==> config.mk <==
export PLATFORM = asap7
export DESIGN_NAME = vslc_insn_fetch
export DESIGN_NICKNAME = d
export VERILOG_FILES = /design/src/rtl/vslc_insn_fetch.sv
export SDC_FILE = /design/constraint.sdc
export NUM_CORES = 1
export LEC_CHECK = 0
export BUFFER_PORTS_ARGS = -buffer_cell BUFx2_ASAP7_75t_R
export CAP_MARGIN = 20
export CORE_ASPECT_RATIO = 1.75
export CORE_MARGIN = 0.5
export CORE_UTILIZATION = 45
export CORNER = TC
export DETAILED_ROUTE_END_ITERATION = 6
export GPL_TIMING_DRIVEN = 1
export PLACE_DENSITY = 0.63
export SYNTH_ARGS = -nofsm -noshare
export SYNTH_HDL_FRONTEND = slang
export SYNTH_SLANG_ARGS = --single-unit
==> constraint.sdc <==
# times in ps, capacitances in fF
create_clock -name clk -period 350 [get_ports clk]
set_input_delay 17.5 -clock clk [delete_from_list [all_inputs] [get_ports clk]]
set_output_delay 17.5 -clock clk [all_outputs]
set_load 5 [all_outputs]
==> src/rtl/vslc_insn_fetch.sv <==
// Instruction fetch front end: seeks an EEPROM byte reader, pairs bytes into
// 16-bit words and queues them in a 2-entry FIFO for the core.
module vslc_insn_fetch #(
  parameter int          SEEK_CYCLES  = 2,
  parameter logic [15:0] RESET_VECTOR = 16'h0000
) (
  input  logic        clk,
  input  logic        rst_n,
  input  logic        rd_ready,
  input  logic [7:0]  rd_byte,
  output logic        goto_address,
  output logic [15:0] address,
  output logic        hold_n,
  input  logic        jump,
  input  logic [15:0] jump_target,
  output logic        insn_valid,
  output logic [15:0] insn,
  output logic [15:0] insn_addr,
  input  logic        insn_ready,
  output logic        overflow
);

  typedef enum logic [1:0] {IDLE, SEEK, HI, LO} state_t;

  localparam int CW = (SEEK_CYCLES > 1) ? $clog2(SEEK_CYCLES) : 1;

  state_t        state;
  logic [CW-1:0] seek_cnt;
  logic          rd_ready_q;
  logic [7:0]    hi_byte;
  logic [15:0]   fetch_addr;
  logic [1:0]    count;
  logic [15:0]   q_insn [2];
  logic [15:0]   q_addr [2];

  logic          accept;
  logic          push;
  logic          pop;
  logic [15:0]   new_insn;
  logic [15:0]   jump_addr;

  // Only a fresh rising edge of rd_ready counts as a new byte.
  assign accept    = rd_ready && !rd_ready_q && (state == HI || state == LO);
  assign push      = accept && (state == LO) && (count != 2'd2);
  assign pop       = insn_valid && insn_ready;
  assign new_insn  = {hi_byte, rd_byte};
  assign jump_addr = {jump_target[15:1], 1'b0};

  assign insn_valid = (count != 2'd0);
  assign hold_n     = (count != 2'd2);
  assign insn       = q_insn[0];
  assign insn_addr  = q_addr[0];

  // NOTE: sequential state uses non-blocking assignments only, so every
  // right-hand side below reads the value from before this clock edge.
  always_ff @(posedge clk or negedge rst_n) begin
    if (!rst_n) begin
      state        <= IDLE;
      seek_cnt     <= '0;
      rd_ready_q   <= 1'b0;
      hi_byte      <= 8'h00;
      fetch_addr   <= RESET_VECTOR;
      address      <= RESET_VECTOR;
      goto_address <= 1'b0;
      overflow     <= 1'b0;
      count        <= 2'd0;
      // NOTE: the FIFO storage is reset too because insn/insn_addr must read
      // zero during reset; a plain data array would normally be left unreset.
      for (int i = 0; i < 2; i++) begin
        q_insn[i] <= 16'h0000;
        q_addr[i] <= 16'h0000;
      end
    end else begin
      rd_ready_q <= rd_ready;
      if (jump) begin
        // Redirect wins over any push/pop this cycle and drops a held high byte.
        count        <= 2'd0;
        hi_byte      <= 8'h00;
        fetch_addr   <= jump_addr;
        address      <= jump_addr;
        goto_address <= 1'b1;
        seek_cnt     <= '0;
        state        <= SEEK;
      end else begin
        case (state)
          IDLE: begin
            fetch_addr   <= RESET_VECTOR;
            address      <= RESET_VECTOR;
            goto_address <= 1'b1;
            seek_cnt     <= '0;
            state        <= SEEK;
          end
          SEEK: begin
            if (seek_cnt == CW'(SEEK_CYCLES - 1)) begin
              goto_address <= 1'b0;
              state        <= HI;
            end else begin
              seek_cnt <= seek_cnt + CW'(1);
            end
          end
          HI: begin
            if (accept) begin
              hi_byte <= rd_byte;
              state   <= LO;
            end
          end
          LO: begin
            if (accept) begin
              state <= HI;
              if (count == 2'd2) overflow   <= 1'b1;
              else               fetch_addr <= fetch_addr + 16'd2;
            end
          end
          default: state <= IDLE;
        endcase

        case ({push, pop})
          2'b10: begin
            q_insn[count[0]] <= new_insn;
            q_addr[count[0]] <= fetch_addr;
            count            <= count + 2'd1;
          end
          2'b01: begin
            q_insn[0] <= q_insn[1];
            q_addr[0] <= q_addr[1];
            count     <= count - 2'd1;
          end
          2'b11: begin
            // Only reachable with one entry: the new word replaces the head.
            q_insn[0] <= new_insn;
            q_addr[0] <= fetch_addr;
          end
          default: ;
        endcase
      end
    end
  end

endmodule

### Yosys cells after proc, flatten, opt, wreduce, memory -nomap -nowiden

Cells that the tools add are included.

| word-level totals | value |
|---|---|
| logic and storage cells | 85 |
| output and inout port bits | 52 |
| bits in registers | 112 |
| input port bits | 29 |

| operators by class | value |
|---|---|
| reduce and logical (&&, ||, !) cells | 24 |
| multiplexer cells | 28 |
| bitwise gates (word level) | 2 |
| add/subtract/negate cells | 4 |
| eq/ne operators | 12 |
| $lt $le $gt $ge | 2 |

Operators by type and width:

| cell | count |
|---|---|
| two-way mux 16 bit | 6 |
| one-hot mux 16 bit (3 select lines) | 2 |
| bitwise mux 32 bit | 2 |
| one-hot mux 16 bit (2 select lines) | 1 |
| two-way mux 8 bit | 3 |
| adder 16 x 2 -> 16 bit (second input constant) | 1 |
| demux 16 bit (select 1 bit) | 1 |
| inequality test 3 bit (second input constant) | 4 |
| nonzero test 3 bit | 4 |
| equality test 2 bit (second input constant) | 5 |
| two-way mux 2 bit | 5 |
| one-hot mux 2 bit (4 select lines) | 1 |
| AND reduction 2 bit | 4 |
| nonzero test 2 bit | 4 |
| logical AND 1 bit | 6 |
| AND reduction 3 bit | 2 |
| equality test 2 x 1 -> 1 bit (second input constant) | 2 |
| two-way mux 1 bit | 4 |
| one-hot mux 1 bit (2 select lines) | 2 |
| one-hot mux 2 bit (2 select lines) | 1 |
| AND reduction 4 bit | 1 |
| adder 2 x 1 -> 2 bit (second input constant) | 1 |
| >= comparator 2 bit (second input constant) | 1 |
| zero test 2 bit | 1 |
| other kinds (8) | 8 |

### Longest topological paths before layout

Gate-level depths: netlist of the first run.

| depth | value |
|---|---|
| word-level depth | 8 |
| mapped depth | 8 |
| depth with buffers taken out | 5 |

### Least setup slack after synthesis of the first run

Ideal clock, no wire load.

| timing | value |
|---|---|
| path kind | register to register |
| from | reg fetch_addr[1] |
| to | reg fetch_addr[15] |
| setup slack | 43.1 ps |
| setup time | 8.5 ps |
| arrival time | 298.4 ps |
| buffers on the path | 0 |
| cell stages (with the launch flop) | 6 |
| cells stage by stage | DFFASRHQNx1 -> OR5x1 -> OR4x1 -> OR4x1 -> OR5x1 -> OA211x2 |

| on the way | value |
|---|---|
| cells in the longest elaborated chain, start to end | 5 |

Ends and longest elaborated chain:

| what | RTL line | source |
|---|---|---|
| start: declaration | 31 | `logic [15:0] fetch_addr;` |
| start signal: assignment | 79 | `fetch_addr <= jump_addr;` |
| start signal: assignment | 111 | `else fetch_addr <= fetch_addr + 16'd2;` |
| adder 16 x 2 -> 16 bit | 111 |  |
| two-way mux 16 bit | 110 | `if (count == 2'd2) overflow <= 1'b1;` |
| two-way mux 16 bit | 108 | `if (accept) begin` |
| one-hot mux 16 bit (2 select lines) | 85 | `case (state)` |
| two-way mux 16 bit | 75 | `if (jump) begin` |

Every way passes these cells. The select of a mux whose other input is x is not followed.
A chain may end at the register's enable or synchronous reset.

### Worst setup path in the final report of the first run

| timing | value |
|---|---|
| from | reg state[0] |
| to | reg fetch_addr[1] |

| on the way | value |
|---|---|
| cells in the longest elaborated chain, start to end | 5 |

Ends and longest elaborated chain:

| what | RTL line | source |
|---|---|---|
| start: declaration | 27 | `state_t state;` |
| start signal: assignment | 58 | `state <= IDLE;` |
| start signal: assignment | 83 | `state <= SEEK;` |
| start signal: assignment | 91 | `state <= SEEK;` |
| equality test 2 bit (on tied branches) | 43, 85 |  |
| logical OR 1 bit | 43 | `assign accept = rd_ready && !rd_ready_q && (state == HI \|\| state == LO);` |
| logical AND 1 bit | 43 |  |
| inequality test 3 bit (no line) | -- |  |
| AND reduction 3 bit (no line) | -- |  |

Several ways; a longest one is shown, not always the timed one.

==> results of run 1 <==
## per-stage QoR
stage | hold slack [ps] | worst slack, ps | power [mW]
finish | 0.314 | 18.3 | 1.08
global route | 0.101 | 9.17 | 1.12
CTS | 0.319 | 21.2 | 1.08
detailed placement | 26.3 | 26.8 | 0.878
global placement | 26.7 | 31.6 | 0.873
floorplan | -3.66 | 43.1 | 0.822
## cell usage after synthesis, drive strengths merged
cell type,n
AND2,12
AND3,46
AND4,11
AO21,26
AO22,25
AO221,3
AO32,8
AOI21,43
AOI211,1
AOI22,20
BUF,77
DFFASRHQN,109
INV,88
NAND2,40
NOR2,16
NOR3,1
OA21,32
OA211,3
OA22,1
OAI21,4
OR2,4
OR3,48
OR4,9
OR5,3
TIEHI,1
TIELO,1
## logic make-up after synthesis
| group | count (synthesis) | synth area share (%) |
|---|---|---|
| DFF | 109 | 47.4 |
| and+or+nand+nor | 190 | 19.6 |
| AOI/OAI and AO/OA | 166 | 22.1 |
| other | 2 | 0.100 |
| buffers and inverters | 165 | 10.9 |
## layer usage
| layer | track usage (%) | vias to the layer above |
|---|---|---|
| M3 | 22.9 | 353 |
| M5 | 2.58 | 0 |
| M7 | 0 | - |
| M6 | 0 | 0 |
| M4 | 1.49 | 50 |
| M2 | 21.1 | 3548 |
| M1 | - | 2430 |
## worst min-delay path, cell delays in order
cell and delay [ps]:
BUFx2 15, BUFx2 17, BUFx2 17, NAND2x1 14, OAI21x1 9
## power by group through the flow
stage / clock network, mW / logic (mW) / registers [mW]
after global placement: 0 / 0.375 / 0.498
final: 0.200 / 0.392 / 0.487
after detailed placement: 0 / 0.378 / 0.500
after global routing: 0.212 / 0.410 / 0.493
after floorplan: 0 / 0.333 / 0.490
after CTS: 0.203 / 0.393 / 0.488
## cell type report
cell class | count | area (um2) | area share [%]
clock buffer | 11 | 1.20 | 1.13
inverter | 88 | 3.85 | 3.65
multi-input combinational | 356 | 36.3 | 34.4
tap | 136 | 3.97 | 3.76
clock inverter | 5 | 0.904 | 0.856
tie | 110 | 4.81 | 4.56
sequential | 109 | 41.3 | 39.1
timing repair buffer | 171 | 13.2 | 12.5
## state kept, by name, indices dropped and copies added (netlist names)
signal / cells
address: 15
count: 2
fetch_addr: 15
goto_address: 1
hi_byte: 8
insn: 16
insn_addr: 16
overflow: 1
q_addr: 15
q_insn: 16
rd_ready_q: 1
seek_cnt: 1
state: 2
## path summary, 6_finish.rpt
path / cells after the start / to / slack (ps)
hold / removal: 5 / address[10]$_DFFE_PN0P_ / 0.3
hold reg to reg: 1 / overflow$_DFFE_PN0P_ / 54
setup reg to reg: 5 / fetch_addr[1]$_DFFE_PN0P_ / 18
min in group asynchronous: 5 / q_addr[12]$_DFFE_PN0P_ / 2
setup / recovery: 5 / fetch_addr[1]$_DFFE_PN0P_ / 18
max in group asynchronous: 5 / insn[14]$_DFFE_PN0P_ / 253
## what timing repair did
action / 4_1_cts / 5_1_grt
hold buffers: 66 / 3
endpoints found under the setup margin: 0 / 0
endpoints found under the hold margin: 97 / 3
==> qor.txt, run 1 <==
Wl on M2: 624 um
Post-CTS sizing: 0
RSZ-0062 raised after global routing: false
H-tree depth: 3
Max incr delay on CP: 95 ps
Share of cells above drive strength 1: 28.1%
Slew headroom: 33.0%
CTS root buf: BUFx4
CTS tree: built
Worst Setup End Kind: register
CP Max Fanout: 14
Reg clk slew, reported paths: 34 ps
Worst Path Required: 403 ps
Crit path cell chain: AO21x1 > AOI21x1 > AO21x1 > AO221x1 > OA21x2
GRT Residual Overflow: 0
Post-route design area: 106 um2
Commonest non-fill, non-tap cell in the layout: BUFx2
Clock sink count: 109
M3 WL: 1.02 mm
Post-CTS Setup Inserts: 0
Sw Share: 40.2%
Placed Area: 98.4 um2
Core Util, Final: 54.9%
Row cnt: 68
Setup crit start kind: register
Worst-skew pair later-pin latency: 69 ps
Gate Count Post-Synth: 632
WL M4: 113 um
Layout Skew: 6.15 ps
Critical Path AT: 385 ps
Number of global-route vias before repair: 6029
Flops & latches, synth: 109
ANT nets after route: 0
Via density: 6.47
Setup TNS: 0 ps
DPL Wire Length: 1.23 mm
Outcome: completed
Delay-heaviest family, CP: compound AO/OA/AOI/OAI gates
First-pass GRT wire length: 2.91 mm
Post-route DRC violation count: 0
Synth Warn #: 1
Post-synth top area cell: DFFASRHQNx1
Area contributors post-synth: DFFASRHQNx1, BUFx2, AOI21x1, OR3x1, AND3x1
P&R area growth vs syn: 21.0%
Register area share after synthesis: 47.4%
GPL Wtd Cong: 0.540
Core area: 192 um2
Most used cell, CP: AO21x1
Post-route clock period utilization: 94.8%
HP Start: jump_target[10]
Worst hold path class: primary input to register
Crit path kind: register to register
Pwr dens: 10200 nW/um2
PortBufs: 78
Comb power frac: 36.3%
Die Area: 224 um2
Dpl cells: 901
TritonRoute pass-1 iters: 4
Slew @ Worst Pin: 214 ps
Slowest library cell on the worst path: DFFASRHQNx1
Starting Density: 45.3%
WP buf/inv: 0
Filler instances: 1027
Sequential power share: 45.1%
Die Span Y: 19.4 um
Non-Filler Instances: 986
Final nets: 874
P_sw: 434 uW
Synth top area share: 47.4%
Pin count of the biggest net entering global routing: 66
Worst VDD drop: 4.31 mV
Commonest non-fill, non-tap cells in the layout: BUFx2, DFFASRHQNx1, TIEHIx1
Synth cell types: 26
Syn Area/Cell: 0.138 um2
Cell Int Power: 645 uW
FMAX: 3010 MHz
Synthesized area: 87.2 um2
Post-layout min period: 332 ps
Ports: 81
Clock power frac: 18.5%
Routed vias: 6381
Die X: 11.5 um
Final Hold Vio Count: 0
Max_cap viols: 0
Endpoints failing setup: 0
Total Wirelength: 1.79 mm
Crit Reg-Reg Startpoint: state[0]$_DFFE_PN0P_
Ant diodes: 0
Clock Tree Buf Depth: 2
Highest routed layer: M5
CTS Buf Count: 9
Routed wire per std cell: 1.82 um
DRT iter0 DRCs: 107
Final Max Tran Viols: 0
Crit path from: state[0]$_DFFE_PN0P_
LEAKAGE: 74.3 nW
All-layer global routing usage: 9.98%
Note: power is estimated with default switching activity, not from simulation.
==> inputs of run 2 (changes only) <==
==> config.mk (replaced) <==
export PLATFORM = asap7
export DESIGN_NAME = vslc_insn_fetch
export DESIGN_NICKNAME = d
export VERILOG_FILES = /design/src/rtl/vslc_insn_fetch.sv
export SDC_FILE = /design/constraint.sdc
export NUM_CORES = 1
export LEC_CHECK = 0
export CAP_MARGIN = 20
export CORE_ASPECT_RATIO = 1.75
export CORE_MARGIN = 0.5
export CORE_UTILIZATION = 45
export CORNER = TC
export CTS_BUF_LIST = BUFx2_ASAP7_75t_R
export DETAILED_ROUTE_END_ITERATION = 6
export DONT_BUFFER_PORTS = 1
export GPL_TIMING_DRIVEN = 1
export SYNTH_ARGS = -nofsm -noshare
export SYNTH_HDL_FRONTEND = slang
export SYNTH_SLANG_ARGS = --single-unit
==> qor.txt, run 2 (synthesized netlist as in run 1, its figures left out) <==
CTS root buf: BUFx2
Post-CTS Setup Inserts: 0
ANT nets after route: 0
Endpoints failing setup: 0
Layout Skew: 9.04 ps
Commonest non-fill, non-tap cells in the layout: BUFx2, DFFASRHQNx1, TIEHIx1
LEAKAGE: 71.5 nW
Reg2reg path depth: 5
Worst VDD drop: 3.86 mV
TritonRoute pass-1 iters: 4
Worst-skew pair later-pin latency: 75 ps
FF+latch area: 41.3 um2
Via density: 6.62
Post-route DRC violation count: 0
Slowest library cell on the worst path: DFFASRHQNx1
DPL Wire Length: 1.21 mm
Commonest non-fill, non-tap cell in the layout: BUFx2
Share of cells above drive strength 1: 25.2%
Row cnt: 68
Die Span Y: 19.4 um
Pwr dens: 9520 nW/um2
Final Hold Vio Count: 0
Slew headroom: 50.5%
Max incr delay on CP: 78 ps
Slew @ Worst Pin: 158 ps
Cell Int Power: 559 uW
Die Area: 224 um2
Worst hold path class: primary input to register
Die X: 11.5 um
P&R area growth vs syn: 17.2%
First-pass GRT wire length: 3.07 mm
Core area: 192 um2
Routed vias: 6312
P_sw: 413 uW
GPL Wtd Cong: 0.558
R2r setup slk: 23 ps
Post-CTS Hold Fix Bufs: 115
Crit path kind: register to register
WL M4: 129 um
Clock power frac: 15.7%
Crit path cell chain: OR5x1 > OR4x1 > OR4x1 > OR5x1 > OA211x2
H-tree depth: 3
Clock sink count: 109
Reg clk slew, reported paths: 53 ps
Worst Path Required: 423 ps
Wl on M2: 651 um
Setup crit start kind: register
Max_cap viols: 0
Setup TNS: 0 ps
Number of global-route vias before repair: 6146
Multi-input gate area: 36.3 um2
Crit Reg-Reg Startpoint: fetch_addr[3]$_DFFE_PN0P_
WHS Path Cells: 6
Clock Tree Buf Depth: 2
CTS tree: built
DRT iter0 DRCs: 150
Final nets: 841
FF-to-FF End: fetch_addr[15]$_DFFE_PN0P_
Post-route design area: 102 um2
Total Wirelength: 1.88 mm
Comb power frac: 34.5%
Hold Path End: address[9]$_DFFE_PN0P_
FMAX: 3060 MHz
Sequential power share: 49.8%
Placed Area: 92.3 um2
Delay-heaviest family, CP: simple AND/OR/NAND/NOR gates
Post-layout min period: 327 ps
PortBufs: 0
Ant diodes: 0
RSZ-0062 raised after global routing: false
WP buf/inv: 0
Pin count of the biggest net entering global routing: 110
Final Max Tran Viols: 0
M3 WL: 1.05 mm
Sw Share: 42.5%
Post-route clock period utilization: 93.3%
Starting Density: 45.3%
CTS Buf Count: 9
Worst Setup End Kind: register
GRT Residual Overflow: 0
All-layer global routing usage: 10.5%
Filler instances: 1027
HP Start: jump_target[9]
Outcome: completed
Ports: 81
Routed wire per std cell: 1.97 um
Critical Path AT: 400 ps
CP Max Fanout: 5
==> run 2: per-stage QoR <==
| step | instances | power (mW) | setup slack, ps | util [%] | hold WS, ps |
|---|---|---|---|---|---|
| 5_1_grt | 953 | 1.01 | 15.2 | 53.1 | 0.178 |
| 3_5_place_dp | 819 | 0.796 | 31.3 | 48.0 | 0.414 |
| 6_report | 953 | 0.972 | 23.4 | 53.1 | 2.77 |
| 3_3_place_gp | 819 | 0.790 | 31.8 | 48.0 | -0.792 |
| 4_1_cts | 950 | 0.977 | 23.3 | 53.0 | 0.554 |
| 2_1_floorplan | 740 | 0.822 | 43.1 | - | -3.66 |
==> run 2: worst register-to-register path: cells and delay by family, from the launching register on <==
kind,cells,stage delay [ps]
DFF,1,78
AOI/OAI and AO/OA,1,36
and+or+nand+nor,4,210
==> run 2: power groups by stage <==
stage               sequential, mW  combinational [mW]  clock (mW)
floorplan                    0.490               0.333           0
global placement             0.496               0.294           0
detailed placement           0.498               0.298           0
CTS                          0.485               0.336       0.156
global route                 0.490               0.351       0.166
finish                       0.484               0.336       0.153
==> run 2: layout make-up <==
| cell class | count | area share [%] |
|---|---|---|
| inverter | 88 | 3.77 |
| sequential | 109 | 40.4 |
| multi-input combinational | 356 | 35.6 |
| clock inverter | 7 | 0.428 |
| tie | 110 | 4.71 |
| tap | 136 | 3.88 |
| timing repair buffer | 138 | 10.6 |
| clock buffer | 9 | 0.642 |
==> run 2: layer usage <==
metal	vias up	GRT usage [%]	part of all wire (%)
M1	2364	-	-
M5	0	2.90	2.8
M6	0	0	0
M4	62	2.04	6.9
M3	344	23.4	56
M7	-	0	0
M2	3542	22.7	35
==> run 2: worst max-delay path by stage <==
stage                                          from                          to  slack [ps]  cells past startpoint
after floorplan           fetch_addr[1]$_DFFE_PN0P_  fetch_addr[15]$_DFFE_PN0P_          43                      5
after global placement    fetch_addr[4]$_DFFE_PN0P_  fetch_addr[15]$_DFFE_PN0P_          32                      5
after detailed placement  fetch_addr[4]$_DFFE_PN0P_  fetch_addr[15]$_DFFE_PN0P_          31                      5
after CTS                 fetch_addr[4]$_DFFE_PN0P_  fetch_addr[15]$_DFFE_PN0P_          23                      5
after global routing      fetch_addr[4]$_DFFE_PN0P_  fetch_addr[15]$_DFFE_PN0P_          15                      5
final                     fetch_addr[3]$_DFFE_PN0P_  fetch_addr[15]$_DFFE_PN0P_          23                      5
